This run uses the ASAP7 PDK with modified .lib files. The gates' delay, capacitance and power values were changed, so the results differ from those of the original ASAP7. The other PDK files (.lef, .gds, wire RC) are unchanged.

<file path="config.mk">
export PLATFORM = asap7
export DESIGN_NAME = seg7_capture_decoder
export DESIGN_NICKNAME = d
export VERILOG_FILES = /design/src/rtl/seg7_pkg.sv /design/src/rtl/seg7_digit_decode.sv /design/src/rtl/seg7_capture_decoder.sv
export SDC_FILE = /design/constraint.sdc
export NUM_CORES = 1
export LEC_CHECK = 0
export BUFFER_PORTS_ARGS = -buffer_cell BUFx2_ASAP7_75t_R
export CORE_ASPECT_RATIO = 1.5
export CORE_MARGIN = 1.5
export CORE_UTILIZATION = 54
export CORNER = TC
export CTS_BUF_LIST = BUFx16f_ASAP7_75t_R
export CTS_CLUSTER_DIAMETER = 10
export DETAILED_ROUTE_END_ITERATION = 8
export PLACE_DENSITY = 0.79
export SYNTH_ARGS = -nofsm -noshare
export SYNTH_HDL_FRONTEND = slang
export SYNTH_SLANG_ARGS = --single-unit
export TC_NLDM_LIB_FILES = /design/modified/asap7sc7p5t_AO_RVT_TT_nldm_211120.lib /design/modified/asap7sc7p5t_INVBUF_RVT_TT_nldm_220122.lib /design/modified/asap7sc7p5t_OA_RVT_TT_nldm_211120.lib /design/modified/asap7sc7p5t_SIMPLE_RVT_TT_nldm_211120.lib /design/modified/asap7sc7p5t_SEQ_RVT_TT_nldm_220123.lib
</file>
<file path="constraint.sdc">
# times in ps, capacitances in fF
create_clock -name clk -period 700 [get_ports clk]
set_input_delay 140 -clock clk [delete_from_list [all_inputs] [get_ports clk]]
set_output_delay 140 -clock clk [all_outputs]
set_load 2 [all_outputs]
</file>
<file path="src/rtl/seg7_pkg.sv">
// Shared definitions for the seven-segment capture decoder: glyph table,
// segment bit positions and FSM state encoding.
package seg7_pkg;

  // Bit positions inside a segment bus {g,f,e,d,c,b,a}; a lit segment reads 0.
  localparam int SEG_A = 0;
  localparam int SEG_B = 1;
  localparam int SEG_C = 2;
  localparam int SEG_D = 3;
  localparam int SEG_E = 4;
  localparam int SEG_F = 5;
  localparam int SEG_G = 6;

  localparam logic [6:0] SEG_0     = 7'h40;
  localparam logic [6:0] SEG_1     = 7'h79;
  localparam logic [6:0] SEG_2     = 7'h24;
  localparam logic [6:0] SEG_3     = 7'h30;
  localparam logic [6:0] SEG_4     = 7'h19;
  localparam logic [6:0] SEG_5     = 7'h12;
  localparam logic [6:0] SEG_6     = 7'h02;
  localparam logic [6:0] SEG_7     = 7'h78;
  localparam logic [6:0] SEG_8     = 7'h00;
  localparam logic [6:0] SEG_9     = 7'h10;
  localparam logic [6:0] SEG_HEX_A = 7'h08;
  localparam logic [6:0] SEG_HEX_B = 7'h03;
  localparam logic [6:0] SEG_HEX_C = 7'h46;
  localparam logic [6:0] SEG_HEX_D = 7'h21;
  localparam logic [6:0] SEG_HEX_E = 7'h06;
  localparam logic [6:0] SEG_HEX_F = 7'h0E;
  localparam logic [6:0] SEG_BLANK = 7'h7F;

  localparam logic [6:0] SEG_GLYPH [16] = '{
    SEG_0, SEG_1, SEG_2, SEG_3, SEG_4, SEG_5, SEG_6, SEG_7,
    SEG_8, SEG_9, SEG_HEX_A, SEG_HEX_B, SEG_HEX_C, SEG_HEX_D, SEG_HEX_E, SEG_HEX_F
  };

  typedef enum logic [1:0] {
    ST_IDLE     = 2'd0,
    ST_SETTLING = 2'd1,
    ST_STABLE   = 2'd2
  } state_t;

endpackage

</file>
<file path="src/rtl/seg7_digit_decode.sv">
// Combinational glyph decoder: one active-low segment pattern to a hex nibble.
// Blank and every non-glyph pattern report legal = 0.
module seg7_digit_decode
  import seg7_pkg::*;
(
  input  logic [6:0] seg,
  output logic       legal,
  output logic [3:0] nibble
);

  always_comb begin
    legal  = 1'b0;
    nibble = 4'h0;
    for (int i = 0; i < 16; i++) begin
      if (seg == SEG_GLYPH[i]) begin
        legal  = 1'b1;
        nibble = 4'(i);
      end
    end
  end

endmodule

</file>
<file path="src/rtl/seg7_capture_decoder.sv">
// Monitors four seven-segment buses, waits for a stable frame and publishes
// the decoded 16-bit word, flagging frames that contain illegal glyphs.
module seg7_capture_decoder
  import seg7_pkg::*;
#(
  parameter int STABLE_CYCLES = 4
) (
  input  logic        clk,
  input  logic        rst,
  input  logic [6:0]  a2_h,
  input  logic [6:0]  a1_h,
  input  logic [6:0]  b2_h,
  input  logic [6:0]  b1_h,
  output logic [15:0] word,
  output logic        word_valid,
  output logic        err,
  output logic [3:0]  bad_mask,
  output logic        stable
);

  localparam logic [7:0]  CNT_MAX    = 8'(STABLE_CYCLES);
  localparam logic [27:0] FRAME_BLANK = {4{SEG_BLANK}};

  logic [27:0] sample;
  logic [27:0] snap_q, snap_d;
  logic [7:0]  cnt_q, cnt_d;
  state_t      state_q, state_d;
  logic        pub_q, pub_d;
  logic [15:0] word_q, word_d;
  logic        word_valid_q, word_valid_d;
  logic        err_q, err_d;
  logic [3:0]  bad_mask_q, bad_mask_d;
  logic        stable_q, stable_d;

  logic [3:0]  legal;
  logic [15:0] dec_word;
  logic        changed;
  logic        all_blank;

  assign sample = {a2_h, a1_h, b2_h, b1_h};

  // Digit gi sits at snap[7*gi +: 7]; index 3 is a2, index 0 is b1.
  for (genvar gi = 0; gi < 4; gi++) begin : g_digit
    seg7_digit_decode u_dec (
      .seg    (snap_q[7*gi +: 7]),
      .legal  (legal[gi]),
      .nibble (dec_word[4*gi +: 4])
    );
  end

  assign changed   = (sample != snap_q);
  assign all_blank = (snap_q == FRAME_BLANK);

  always_comb begin
    snap_d       = sample;
    cnt_d        = cnt_q;
    state_d      = state_q;
    pub_d        = pub_q;
    word_d       = word_q;
    word_valid_d = 1'b0;
    err_d        = 1'b0;
    bad_mask_d   = bad_mask_q;

    if (changed) begin
      cnt_d   = 8'd0;
      state_d = ST_SETTLING;
    end else begin
      cnt_d = (cnt_q < CNT_MAX) ? cnt_q + 8'd1 : cnt_q;
      if (state_q == ST_SETTLING && cnt_q == CNT_MAX - 8'd1) begin
        if (all_blank) begin
          state_d    = ST_IDLE;
          bad_mask_d = 4'b0000;
        end else begin
          state_d = ST_STABLE;
          if (&legal) begin
            bad_mask_d = 4'b0000;
            // A repeat of the published word stays silent unless an error intervened.
            if (!pub_q || dec_word != word_q) begin
              word_d       = dec_word;
              word_valid_d = 1'b1;
              pub_d        = 1'b1;
            end
          end else begin
            err_d      = 1'b1;
            bad_mask_d = ~legal;
            pub_d      = 1'b0;
          end
        end
      end
    end

    stable_d = (state_d == ST_STABLE);
  end

  always_ff @(posedge clk or negedge rst) begin
    if (!rst) begin
      snap_q       <= FRAME_BLANK;
      cnt_q        <= 8'd0;
      state_q      <= ST_IDLE;
      pub_q        <= 1'b0;
      word_q       <= 16'h0000;
      word_valid_q <= 1'b0;
      err_q        <= 1'b0;
      bad_mask_q   <= 4'b0000;
      stable_q     <= 1'b0;
    end else begin
      snap_q       <= snap_d;
      cnt_q        <= cnt_d;
      state_q      <= state_d;
      pub_q        <= pub_d;
      word_q       <= word_d;
      word_valid_q <= word_valid_d;
      err_q        <= err_d;
      bad_mask_q   <= bad_mask_d;
      stable_q     <= stable_d;
    end
  end

  assign word       = word_q;
  assign word_valid = word_valid_q;
  assign err        = err_q;
  assign bad_mask   = bad_mask_q;
  assign stable     = stable_q;

endmodule
</file>
<file path="asap7_excerpts/config.mk">
# Excerpt of asap7/config.mk
# A value set with ?= is a default, which the design's own settings replace.
export DONT_USE_CELLS          = *x1p*_ASAP7* *xp*_ASAP7*
export DONT_USE_CELLS          += SDF* ICG*
export MIN_ROUTING_LAYER       ?= M2
export MIN_CLK_ROUTING_LAYER   ?= M4
export MAX_ROUTING_LAYER       ?= M7
</file>
<file path="asap7_excerpts/tech.lef">
# Excerpt of asap7/lef/asap7_tech_1x_201209.lef
LAYER M2
  TYPE ROUTING ;
  DIRECTION HORIZONTAL ;
  WIDTH 0.018 ;
  PITCH 0.045 0.036 ;
END M2
LAYER M3
  TYPE ROUTING ;
  DIRECTION VERTICAL ;
  PITCH 0.036 ;
  WIDTH 0.018 ;
END M3
LAYER M4
  TYPE ROUTING ;
  DIRECTION HORIZONTAL ;
  PITCH 0.048 ;
  WIDTH 0.024 ;
END M4
LAYER M5
  TYPE ROUTING ;
  DIRECTION VERTICAL ;
  PITCH 0.048 ;
  WIDTH 0.024 ;
END M5
LAYER M6
  TYPE ROUTING ;
  DIRECTION HORIZONTAL ;
  PITCH 0.064 ;
  WIDTH 0.032 ;
END M6
LAYER M7
  TYPE ROUTING ;
  DIRECTION VERTICAL ;
  PITCH 0.064 ;
  WIDTH 0.032 ;
  TYPE ROUTING ;
  DIRECTION VERTICAL ;
END M7
# Excerpt of asap7/lef/asap7sc7p5t_28_R_1x_220121a.lef
SITE asap7sc7p5t
  CLASS CORE ;
  SIZE 0.054 BY 0.270 ;
END asap7sc7p5t
</file>
<file path="asap7_excerpts/setRC.tcl">
# Excerpt of asap7/setRC.tcl
# kohm/um and fF/um, for estimates until the routed wires are extracted.
set_layer_rc -layer M2 -resistance 4.62311E-02 -capacitance 1.84542E-01
set_layer_rc -layer M3 -resistance 3.63251E-02 -capacitance 1.53955E-01
set_layer_rc -layer M4 -resistance 2.03083E-02 -capacitance 1.89434E-01
set_layer_rc -layer M5 -resistance 1.93005E-02 -capacitance 1.71593E-01
set_layer_rc -layer M6 -resistance 1.18619E-02 -capacitance 1.76146E-01
set_layer_rc -layer M7 -resistance 1.25311E-02 -capacitance 1.47030E-01
set_wire_rc -signal -resistance 3.23151E-02 -capacitance 1.73323E-01
set_wire_rc -clock -resistance 5.13971E-02 -capacitance 1.44549E-01
</file>
<file path="asap7_excerpts/modified/cells.lib">
/* modified .lib: these are not the original PDK's values */
/* Excerpt of the modified library that the flow read. Cells: for some kinds of gate, the type with
   the most instances after synthesis. It also covers part of the worst setup path after layout.
   Delay tables are given for some arcs of that path, cut to the rows and columns near its slews and
   loads. Of an arc's conditions, only those that set its delay on the path are kept. The other
   tables are samples, cut to their first index points. Units and nominal conditions, the same in
   each file, are given once. Everything else is left out. */
/* /design/modified/asap7sc7p5t_AO_RVT_TT_nldm_211120.lib (modified) */
library (asap7sc7p5t_AO_RVT_TT_nldm_211120) {
  delay_model : table_lookup;
  capacitive_load_unit (1,ff);
  leakage_power_unit : "1pW";
  time_unit : "1ps";
  voltage_unit : "1V";
  input_threshold_pct_fall : 50;
  input_threshold_pct_rise : 50;
  nom_voltage : 0.7;
  output_threshold_pct_fall : 50;
  output_threshold_pct_rise : 50;
  slew_lower_threshold_pct_fall : 10;
  slew_lower_threshold_pct_rise : 10;
  slew_upper_threshold_pct_fall : 90;
  slew_upper_threshold_pct_rise : 90;
  lu_table_template (delay_template_7x7_x1) {
    variable_1 : input_net_transition;
    variable_2 : total_output_net_capacitance;
  }
  cell (AOI21x1_ASAP7_75t_R) {
    area : 0.11664;
    leakage_power () {
      value : 91.4105;
    }
    pin (Y) {
      direction : output;
      function : "(!A1 * !B) + (!A2 * !B)";
      max_capacitance : 23.04;
      timing () {
        related_pin : "A1";
        timing_sense : negative_unate;
        timing_type : combinational;
        cell_rise (delay_template_7x7_x1) {
          index_1 ("5, 10");
          index_2 ("0.36, 0.72, 1.44");
          values ( \
            "11.7603, 13.9596, 18.1856", \
            "13.5554, 15.7339, 19.9851" \
          );
        }
      }
    }
    pin (A1) {
      direction : input;
      capacitance : 1.61315;
    }
    pin (A2) {
      direction : input;
      capacitance : 1.39677;
    }
    pin (B) {
      direction : input;
      capacitance : 1.64484;
    }
  }
}
/* /design/modified/asap7sc7p5t_INVBUF_RVT_TT_nldm_220122.lib (modified) */
library (asap7sc7p5t_INVBUF_RVT_TT_nldm_211120) {
  lu_table_template (delay_template_7x7_x1) {
    variable_1 : input_net_transition;
    variable_2 : total_output_net_capacitance;
  }
  cell (BUFx2_ASAP7_75t_R) {
    area : 0.0729;
    leakage_power () {
      value : 66.8487;
    }
    pin (Y) {
      direction : output;
      function : "A";
      max_capacitance : 92.16;
    }
    pin (A) {
      direction : input;
      capacitance : 0.528936;
    }
  }
  cell (BUFx6f_ASAP7_75t_R) {
    area : 0.1458;
    pin (Y) {
      direction : output;
      function : "A";
      max_capacitance : 184.32;
      timing () {
        related_pin : "A";
        timing_sense : positive_unate;
        timing_type : combinational;
        cell_fall (delay_template_7x7_x1) {
          index_1 ("40, 80, 160");
          index_2 ("5.76, 11.52, 23.04");
          values ( \
            "39.6671, 44.8913, 53.9504", \
            "51.0718, 56.5141, 65.8078", \
            "66.5393, 72.4898, 82.2044" \
          );
        }
      }
    }
    pin (A) {
      direction : input;
      capacitance : 1.19084;
    }
  }
  cell (INVx1_ASAP7_75t_R) {
    area : 0.04374;
    leakage_power () {
      value : 33.7648;
    }
    pin (Y) {
      direction : output;
      function : "!A";
      max_capacitance : 46.08;
      timing () {
        related_pin : "A";
        timing_sense : negative_unate;
        timing_type : combinational;
        cell_rise (delay_template_7x7_x1) {
          index_1 ("5, 10");
          index_2 ("0.72, 1.44");
          values ( \
            "9.25558, 13.1873", \
            "11.6571, 15.5653" \
          );
        }
      }
    }
    pin (A) {
      direction : input;
      capacitance : 0.793508;
    }
  }
}
/* /design/modified/asap7sc7p5t_OA_RVT_TT_nldm_211120.lib (modified) */
library (asap7sc7p5t_OA_RVT_TT_nldm_211120) {
  lu_table_template (delay_template_7x7_x1) {
    variable_1 : input_net_transition;
    variable_2 : total_output_net_capacitance;
  }
  cell (OA21x2_ASAP7_75t_R) {
    area : 0.10206;
    leakage_power () {
      value : 120.919;
    }
    pin (Y) {
      direction : output;
      function : "(A1 * B) + (A2 * B)";
      max_capacitance : 92.16;
      timing () {
        related_pin : "A1";
        timing_sense : positive_unate;
        timing_type : combinational;
        cell_rise (delay_template_7x7_x1) {
          index_1 ("20, 40, 80");
          index_2 ("1.44, 2.88, 5.76");
          values ( \
            "27.404, 31.2406, 38.0105", \
            "33.3059, 37.2256, 43.9773", \
            "41.4373, 45.4623, 52.2843" \
          );
        }
      }
    }
    pin (A1) {
      direction : input;
      capacitance : 0.743277;
    }
    pin (A2) {
      direction : input;
      capacitance : 0.783754;
    }
    pin (B) {
      direction : input;
      capacitance : 0.767356;
    }
  }
}
/* /design/modified/asap7sc7p5t_SIMPLE_RVT_TT_nldm_211120.lib (modified) */
library (asap7sc7p5t_SIMPLE_RVT_TT_nldm_211120) {
  lu_table_template (delay_template_7x7_x1) {
    variable_1 : input_net_transition;
    variable_2 : total_output_net_capacitance;
  }
  power_lut_template (power_template_7x7_x1) {
    variable_1 : input_transition_time;
    variable_2 : total_output_net_capacitance;
  }
  cell (AND4x1_ASAP7_75t_R) {
    area : 0.10206;
    leakage_power () {
      value : 80.1512;
    }
    pin (Y) {
      direction : output;
      function : "(A * B * C * D)";
      max_capacitance : 46.08;
      timing () {
        related_pin : "C";
        timing_sense : positive_unate;
        timing_type : combinational;
        cell_rise (delay_template_7x7_x1) {
          index_1 ("5, 10, 20");
          index_2 ("1.44, 2.88");
          values ( \
            "48.5952, 58.7828", \
            "50.0752, 60.2679", \
            "52.7345, 62.9171" \
          );
        }
      }
      internal_power () {
        related_pin : "D";
        rise_power (power_template_7x7_x1) {
          index_1 ("5, 10, 20");
          index_2 ("0.72, 1.44");
          values ( \
            "0.0956356, 0.0990217", \
            "0.0926141, 0.0959057", \
            "0.0885776, 0.0917221" \
          );
        }
      }
    }
    pin (A) {
      direction : input;
      capacitance : 0.671921;
    }
    pin (B) {
      direction : input;
      capacitance : 0.624349;
    }
    pin (C) {
      direction : input;
      capacitance : 0.620714;
    }
    pin (D) {
      direction : input;
      capacitance : 0.64159;
    }
  }
  cell (NAND2x1_ASAP7_75t_R) {
    area : 0.08748;
    leakage_power () {
      value : 57.4784;
    }
    pin (Y) {
      direction : output;
      function : "(!A) + (!B)";
      max_capacitance : 46.08;
      timing () {
        related_pin : "A";
        timing_sense : negative_unate;
        timing_type : combinational;
        cell_fall (delay_template_7x7_x1) {
          index_1 ("20, 40, 80");
          index_2 ("0.72, 1.44, 2.88");
          values ( \
            "19.4652, 24.0478, 32.1855", \
            "24.197, 29.8457, 39.358", \
            "29.8019, 37.5386, 49.7123" \
          );
        }
      }
    }
    pin (A) {
      direction : input;
      capacitance : 1.43577;
    }
    pin (B) {
      direction : input;
      capacitance : 1.43598;
    }
  }
  cell (NOR2x1_ASAP7_75t_R) {
    area : 0.08748;
    leakage_power () {
      value : 45.9552;
    }
    pin (Y) {
      direction : output;
      function : "(!A * !B)";
      max_capacitance : 46.08;
    }
    pin (A) {
      direction : input;
      capacitance : 1.17159;
    }
    pin (B) {
      direction : input;
      capacitance : 1.1901;
    }
  }
  cell (NOR2x2_ASAP7_75t_R) {
    area : 0.1458;
    pin (Y) {
      direction : output;
      function : "(!A * !B)";
      max_capacitance : 92.16;
      timing () {
        related_pin : "B";
        timing_sense : negative_unate;
        timing_type : combinational;
        cell_rise (delay_template_7x7_x1) {
          index_1 ("20, 40");
          index_2 ("2.88, 5.76");
          values ( \
            "28.4978, 38.7821", \
            "36.4823, 49.7492" \
          );
        }
      }
    }
    pin (A) {
      direction : input;
      capacitance : 2.25902;
    }
    pin (B) {
      direction : input;
      capacitance : 2.39947;
    }
  }
  cell (OR3x1_ASAP7_75t_R) {
    area : 0.08748;
    leakage_power () {
      value : 80.0171;
    }
    pin (Y) {
      direction : output;
      function : "(A) + (B) + (C)";
      max_capacitance : 46.08;
    }
    pin (A) {
      direction : input;
      capacitance : 0.851773;
    }
    pin (B) {
      direction : input;
      capacitance : 0.796409;
    }
    pin (C) {
      direction : input;
      capacitance : 0.796821;
    }
  }
  cell (OR4x2_ASAP7_75t_R) {
    area : 0.11664;
    pin (Y) {
      direction : output;
      function : "(A) + (B) + (C) + (D)";
      max_capacitance : 92.16;
      timing () {
        related_pin : "B";
        timing_sense : positive_unate;
        timing_type : combinational;
        cell_fall (delay_template_7x7_x1) {
          index_1 ("20, 40");
          index_2 ("1.44, 2.88, 5.76");
          values ( \
            "88.4752, 97.47, 111.619", \
            "97.507, 106.458, 120.666" \
          );
        }
      }
    }
    pin (A) {
      direction : input;
      capacitance : 0.855723;
    }
    pin (B) {
      direction : input;
      capacitance : 0.794271;
    }
    pin (C) {
      direction : input;
      capacitance : 0.789587;
    }
    pin (D) {
      direction : input;
      capacitance : 0.814663;
    }
  }
  cell (TIEHIx1_ASAP7_75t_R) {
    area : 0.04374;
    leakage_power () {
      value : 0.762845;
    }
    pin (H) {
      direction : output;
      function : "1";
    }
  }
  cell (XOR2x2_ASAP7_75t_R) {
    area : 0.16038;
    leakage_power () {
      value : 150.756;
    }
    pin (Y) {
      direction : output;
      function : "(A * !B) + (!A * B)";
      max_capacitance : 92.16;
      timing () {
        related_pin : "A";
        timing_sense : negative_unate;
        timing_type : combinational;
        when : "B";
        cell_rise (delay_template_7x7_x1) {
          index_1 ("5, 10");
          index_2 ("1.44, 2.88");
          values ( \
            "55.3262, 61.8823", \
            "58.1327, 64.6772" \
          );
        }
      }
      internal_power () {
        related_pin : "B";
        when : "!A";
        rise_power (power_template_7x7_x1) {
          index_1 ("5, 10, 20");
          index_2 ("1.44, 2.88");
          values ( \
            "0.23569, 0.243061", \
            "0.232355, 0.240132", \
            "0.229037, 0.235963" \
          );
        }
      }
    }
    pin (A) {
      direction : input;
      capacitance : 0.948462;
    }
    pin (B) {
      direction : input;
      capacitance : 1.00119;
    }
  }
}
/* /design/modified/asap7sc7p5t_SEQ_RVT_TT_nldm_220123.lib (modified) */
library (asap7sc7p5t_SEQ_RVT_TT_nldm_220123) {
  lu_table_template (delay_template_7x7) {
    variable_1 : input_net_transition;
    variable_2 : total_output_net_capacitance;
  }
  power_lut_template (passive_power_template_7x1) {
    variable_1 : input_transition_time;
  }
  cell (DFFASRHQNx1_ASAP7_75t_R) {
    area : 0.37908;
    leakage_power () {
      value : 141.392;
    }
    pin (QN) {
      direction : output;
      function : "IQN";
      max_capacitance : 46.08;
      timing () {
        related_pin : "CLK";
        timing_sense : non_unate;
        timing_type : rising_edge;
        cell_rise (delay_template_7x7) {
          index_1 ("5, 10, 20");
          index_2 ("0.72, 1.44, 2.88");
          values ( \
            "53.8503, 59.2962, 68.2517", \
            "55.6612, 61.1054, 70.0669", \
            "59.1844, 64.6467, 73.5986" \
          );
        }
      }
    }
    pin (CLK) {
      direction : input;
      capacitance : 0.555479;
      internal_power () {
        when : "(!D * !RESETN * !SETN * !QN)";
        rise_power (passive_power_template_7x1) {
          index_1 ("5, 10");
          values ( \
            "0.288375, 0.285237" \
          );
        }
      }
    }
    pin (D) {
      direction : input;
      capacitance : 0.674015;
    }
    pin (RESETN) {
      direction : input;
      capacitance : 0.887748;
    }
    pin (SETN) {
      direction : input;
      capacitance : 1.29534;
    }
    ff (IQN,IQNN) {
      clear : "!SETN";
      clocked_on : "CLK";
      next_state : "!D";
      preset : "!RESETN";
    }
  }
}
</file>
The following results are with the modified .lib, not the original.
Use of the excerpt's cells after synthesis
cells by type
  cell type         number  total area (µm²)
  DFFASRHQNx1       62      23.503
  INVx1             56      2.449
  AND4x1            42      4.287
  XOR2x2            28      4.491
  OA21x2            26      2.654
  BUFx2             25      1.822
  OR3x1             24      2.100
  NOR2x1            23      2.012
  NAND2x1           15      1.312
  AOI21x1           12      1.400
  BUFx6f            1       0.146
  NOR2x2            1       0.146
  OR4x2             1       0.117
  TIEHIx1           1       0.044
  other types (25)  157     18.269
  all cells         474     64.750

Slew, load and delay along the final worst setup path
Extracted parasitics: loads include the wires, and delays are computed at the effective capacitance, not at the whole load.

launch
  path type = input to register
  arrival at the input port = 140.0 ps

arc by arc
  cell type  arc      edge in and out  input wire delay (ps)  input transition (ps)  fanout  output load (fF)  cell delay (ps)  arrival at the output (ps)
  BUFx12f    A to Y   fall to fall     0.2                    0.6                    2       1.78              17.4             157.5
  XOR2x2     A to Y   fall to rise     0.1                    8.0                    1       0.74              53.8             211.4
  AND4x1     C to Y   rise to rise     0.1                    17.0                   1       1.67              53.4             264.9
  AND5x1     A to Y   rise to rise     0.3                    34.0                   1       1.31              64.2             329.5
  AND5x2     A to Y   rise to rise     0.1                    31.1                   2       2.19              57.2             386.8
  NAND2x1    A to Y   rise to fall     0.1                    28.7                   2       1.56              27.2             414.1
  OR4x2      B to Y   fall to fall     0.2                    35.5                   2       1.51              95.8             510.1
  OR5x1      A to Y   fall to fall     0.1                    33.3                   2       1.96              96.0             606.2
  BUFx6f     A to Y   fall to fall     0.1                    49.3                   5       7.78              43.9             650.2
  NOR2x2     B to Y   fall to rise     0.4                    20.4                   3       4.35              33.8             684.4
  BUFx6f     A to Y   rise to rise     0.4                    51.9                   6       8.03              41.0             725.8
  OA21x2     A1 to Y  rise to rise     0.8                    24.0                   1       0.77              26.8             753.4

at the end point
  arrival = 753.5 ps
  required time = 742.0 ps
  slack = -11.5 ps

The following results are with the modified .lib, not the original.
==> impl_results.md <==
* Unrepaired setup endpoints after global routing: true
* Per-cell via count in the routed design at 6.65
* HPWL reported at the end of detailed placement at 1.13 mm
* Path depth of the worst reg2reg path at 11
* Peak Freq at 1410 MHz
* Clock buffer count from CTS at 9
* Number of input and output port buffers inserted at 52
* Most common cell after layout, fill and taps aside: BUFx3_ASAP7_75t_R
* Failing checks: setup timing
* H-Tree Level Count at 3
* Grt total ovfl at 0
* Die area at 196 µm²
* Cell chosen for the clock root: BUFx16f_ASAP7_75t_R
* Hold crit path type: reg -> reg
* Flop pwr share at 0.262
* Max Fanout on Critical Path at 6
* Pre-antenna DRT Iters at 4
* Ratio of cells with drive above 1 in the final layout at 0.391
* Iter 0 DRT Violations at 124
* Number of nets with antenna violations after detailed routing at 0
* Site Rows at 49
* Die Ht at 16.4 µm
* Register area share after synthesis at 0.363
* Core Region at 118 µm²
* Clock Power Share at 0.568
* Worst-path clk slew at 14 ps
* Aggregate routed wire length at 1.37 mm
* Area contributors post-synth: DFFASRHQNx1_ASAP7_75t_R, XOR2x2_ASAP7_75t_R, AND4x1_ASAP7_75t_R
* Multi-input logic area at 35.7 µm²
* Final core area utilization at 0.693
* Number of hold violations in the final report at 0
* Arrival time of the worst setup path at 753 ps
* Internal power consumption at 0.000250 W
* Clock latency on the worst-skew pair at 65 ps
* Filler cell count in the final layout at 621
* Area used by sequential logic in the layout at 23.5 µm²
* Detail-routed net length per standard cell at 1.84 µm
* Vias in the first global route at 4709
* Number of diodes at 0
* Area share of the largest cell type after synthesis at 0.363
* Global-route wire length before repair at 2.18 mm
* Combinational fraction of design power at 0.170
* Worst setup EP type: register
* Final layout net count at 670
* Lkg Pwr at 44.9 nW
* Unique cell type count in the Yosys netlist at 39
* Cell area after layout at 81.6 µm²
* Number of synthesis warnings at 1
* Biggest area consumer among synthesized cells: DFFASRHQNx1_ASAP7_75t_R
* Synth async-reset ratio at 1.00
* Last weighted congestion value of the routability-driven placer at 0.588
* Final-report setup violation count at 9
* Growth of design area from synthesis to finish at 26.1%
* Number of cells on the worst hold path at 1
* Initial core utilization at 0.549
* Pin count of the biggest net entering global routing at 34
* Flip-flop and latch count after synthesis at 62
* Setup TNS at -84.6 ps
* Post-route setup slack at -11.5 ps
* Number of max-slew violations in the final report at 0
* Die span in x at 11.9 µm
* P_sw at 0.0000830 W
* Clk sinks at 62
* Clock skew after layout at 5.11 ps
* Vias after detailed routing at 4939
* Aggregate global-route resource usage at 0.0866
* Sw Ratio at 0.250
* Worst Setup Path Type: in -> reg
* Slew @ Worst Pin at 212 ps
* Max-capacitance violation count at 0
* Launching element type of the critical path: input port
* Required time of the critical path at 742 ps
* Max_slew headroom at 0.337
* Io pins at 53
* Post-synthesis cell area at 64.8 µm²
* Final worst path period share at 1.02
* Placed Instance Area at 77.1 µm²
* Mapped Avg Cell Area at 0.137 µm²
* IR drop worst, VDD at 0.00199 V
* DRC violations left at 0
* TritonCTS clock tree: built
* Maximum count of clock buffers along a single path at 2
* Cells after synthesis at 474
* Leading register cell type out of synthesis: DFFASRHQNx1_ASAP7_75t_R
* Final Critical Period at 712 ps
* Leading cell types in the layout, fill and taps excluded: BUFx3_ASAP7_75t_R, DFFASRHQNx1_ASAP7_75t_R, TIEHIx1_ASAP7_75t_R, INVx1_ASAP7_75t_R, BUFx2_ASAP7_75t_R
* Pwr/cell area at 4080 nW/µm²
* Result of the run: complete, but fails checks
* Hold-fix buffer count after cts at 0
## worst paths after layout
check | from | end | slack (ps)
min in group asynchronous | rst | word[8] | 99
worst max register to register | snap_q[10] | word[4] | 0.1
worst min register to register | bad_mask[0] | bad_mask[0] | 65
max in group asynchronous | rst | cnt_q[0] | 446
worst max-delay path | b2_h[3] | word[4] | -12
worst min-delay path | bad_mask[0] | bad_mask[0] | 65
## metal layers
| metal | part of all wire | up-vias | routed length, µm | GRT usage |
|---|---|---|---|---|
| M4 | 0.070 | 49 | 95 | 0.0207 |
| M1 | - | 1931 | - | - |
| M6 | 0 | 0 | 0 | 0 |
| M5 | 0.043 | 0 | 59 | 0.0271 |
| M2 | 0.31 | 2681 | 418 | 0.156 |
| M3 | 0.58 | 278 | 791 | 0.210 |
| M7 | 0 | - | 0 | 0 |
## cell usage after synthesis, drive strengths merged (6+ instances only)
cell / n
AO21: 11
OA211: 9
XNOR2: 12
BUF: 34
AND3: 24
OR3: 24
OR4: 13
NOR2: 24
AND4: 43
NAND2: 15
AND5: 12
OA21: 26
XOR2: 31
AOI21: 12
DFFASRHQN: 62
OR2: 9
OAI21: 6
INV: 56
AND2: 21
## worst max-delay path: stages
cell	delay [ps]
BUFx12f_ASAP7_75t_R	17
XOR2x2_ASAP7_75t_R	54
AND4x1_ASAP7_75t_R	53
AND5x1_ASAP7_75t_R	64
AND5x2_ASAP7_75t_R	57
NAND2x1_ASAP7_75t_R	27
OR4x2_ASAP7_75t_R	96
OR5x1_ASAP7_75t_R	96
BUFx6f_ASAP7_75t_R	44
NOR2x2_ASAP7_75t_R	34
BUFx6f_ASAP7_75t_R	41
OA21x2_ASAP7_75t_R	27
## power groups by stage
stage	Combinational, W	Sequential [W]	Clock [W]
floorplan	0.0000407	0.0000868	0
finish	0.0000566	0.0000872	0.000189
global route	0.0000585	0.0000874	0.000193
detailed placement	0.0000551	0.0000892	0
CTS	0.0000557	0.0000874	0.000189
global placement	0.0000546	0.0000890	0
## final cells by class
class	count	share of cell area
multi-input combinational	321	0.438
tap	98	0.0350
timing repair buffer	128	0.136
sequential	62	0.288
inverter	56	0.0300
clock inverter	7	0.00464
clock buffer	9	0.0354
tie	62	0.0332
## what timing repair did
item,in CTS,in global routing
gates resized for setup,9,4
endpoints found under the hold margin,0,0
endpoints found under the setup margin,10,17
cloned,0,1
pin swaps,12,8
setup buffers,4,3
## metrics by stage
| step | std cells | worst slack [ps] | total power, W | hold WS, ps |
|---|---|---|---|---|
| 6_report | 743 | -11.5 | 0.000333 | 64.5 |
| 3_3_place_gp | 719 | -79.5 | 0.000144 | 64.2 |
| 5_1_grt | 743 | -16.9 | 0.000339 | 67.0 |
| 4_1_cts | 739 | -20.6 | 0.000332 | 65.2 |
| 3_5_place_dp | 719 | -86.4 | 0.000144 | 65.5 |
| 2_1_floorplan | 535 | -64.5 | 0.000127 | 62.3 |
## flip-flops by register name (all words and copies together) (netlist names)
| register | cells |
|---|---|
| err | 1 |
| pub_q | 1 |
| word | 16 |
| cnt_q | 8 |
| stable | 1 |
| state_q | 2 |
| snap_q | 28 |
| bad_mask | 4 |
| word_valid | 1 |
## kinds of logic after synthesis
group	count (synthesis)	synth area share
DFF	62	0.363
AOI/OAI and AO/OA	85	0.154
and+or+nand+nor	193	0.290
xor gates and xnor gates	43	0.107
buffers and inverters	90	0.0853
other	1	0.000676
(Power assumes the default switching activity.)
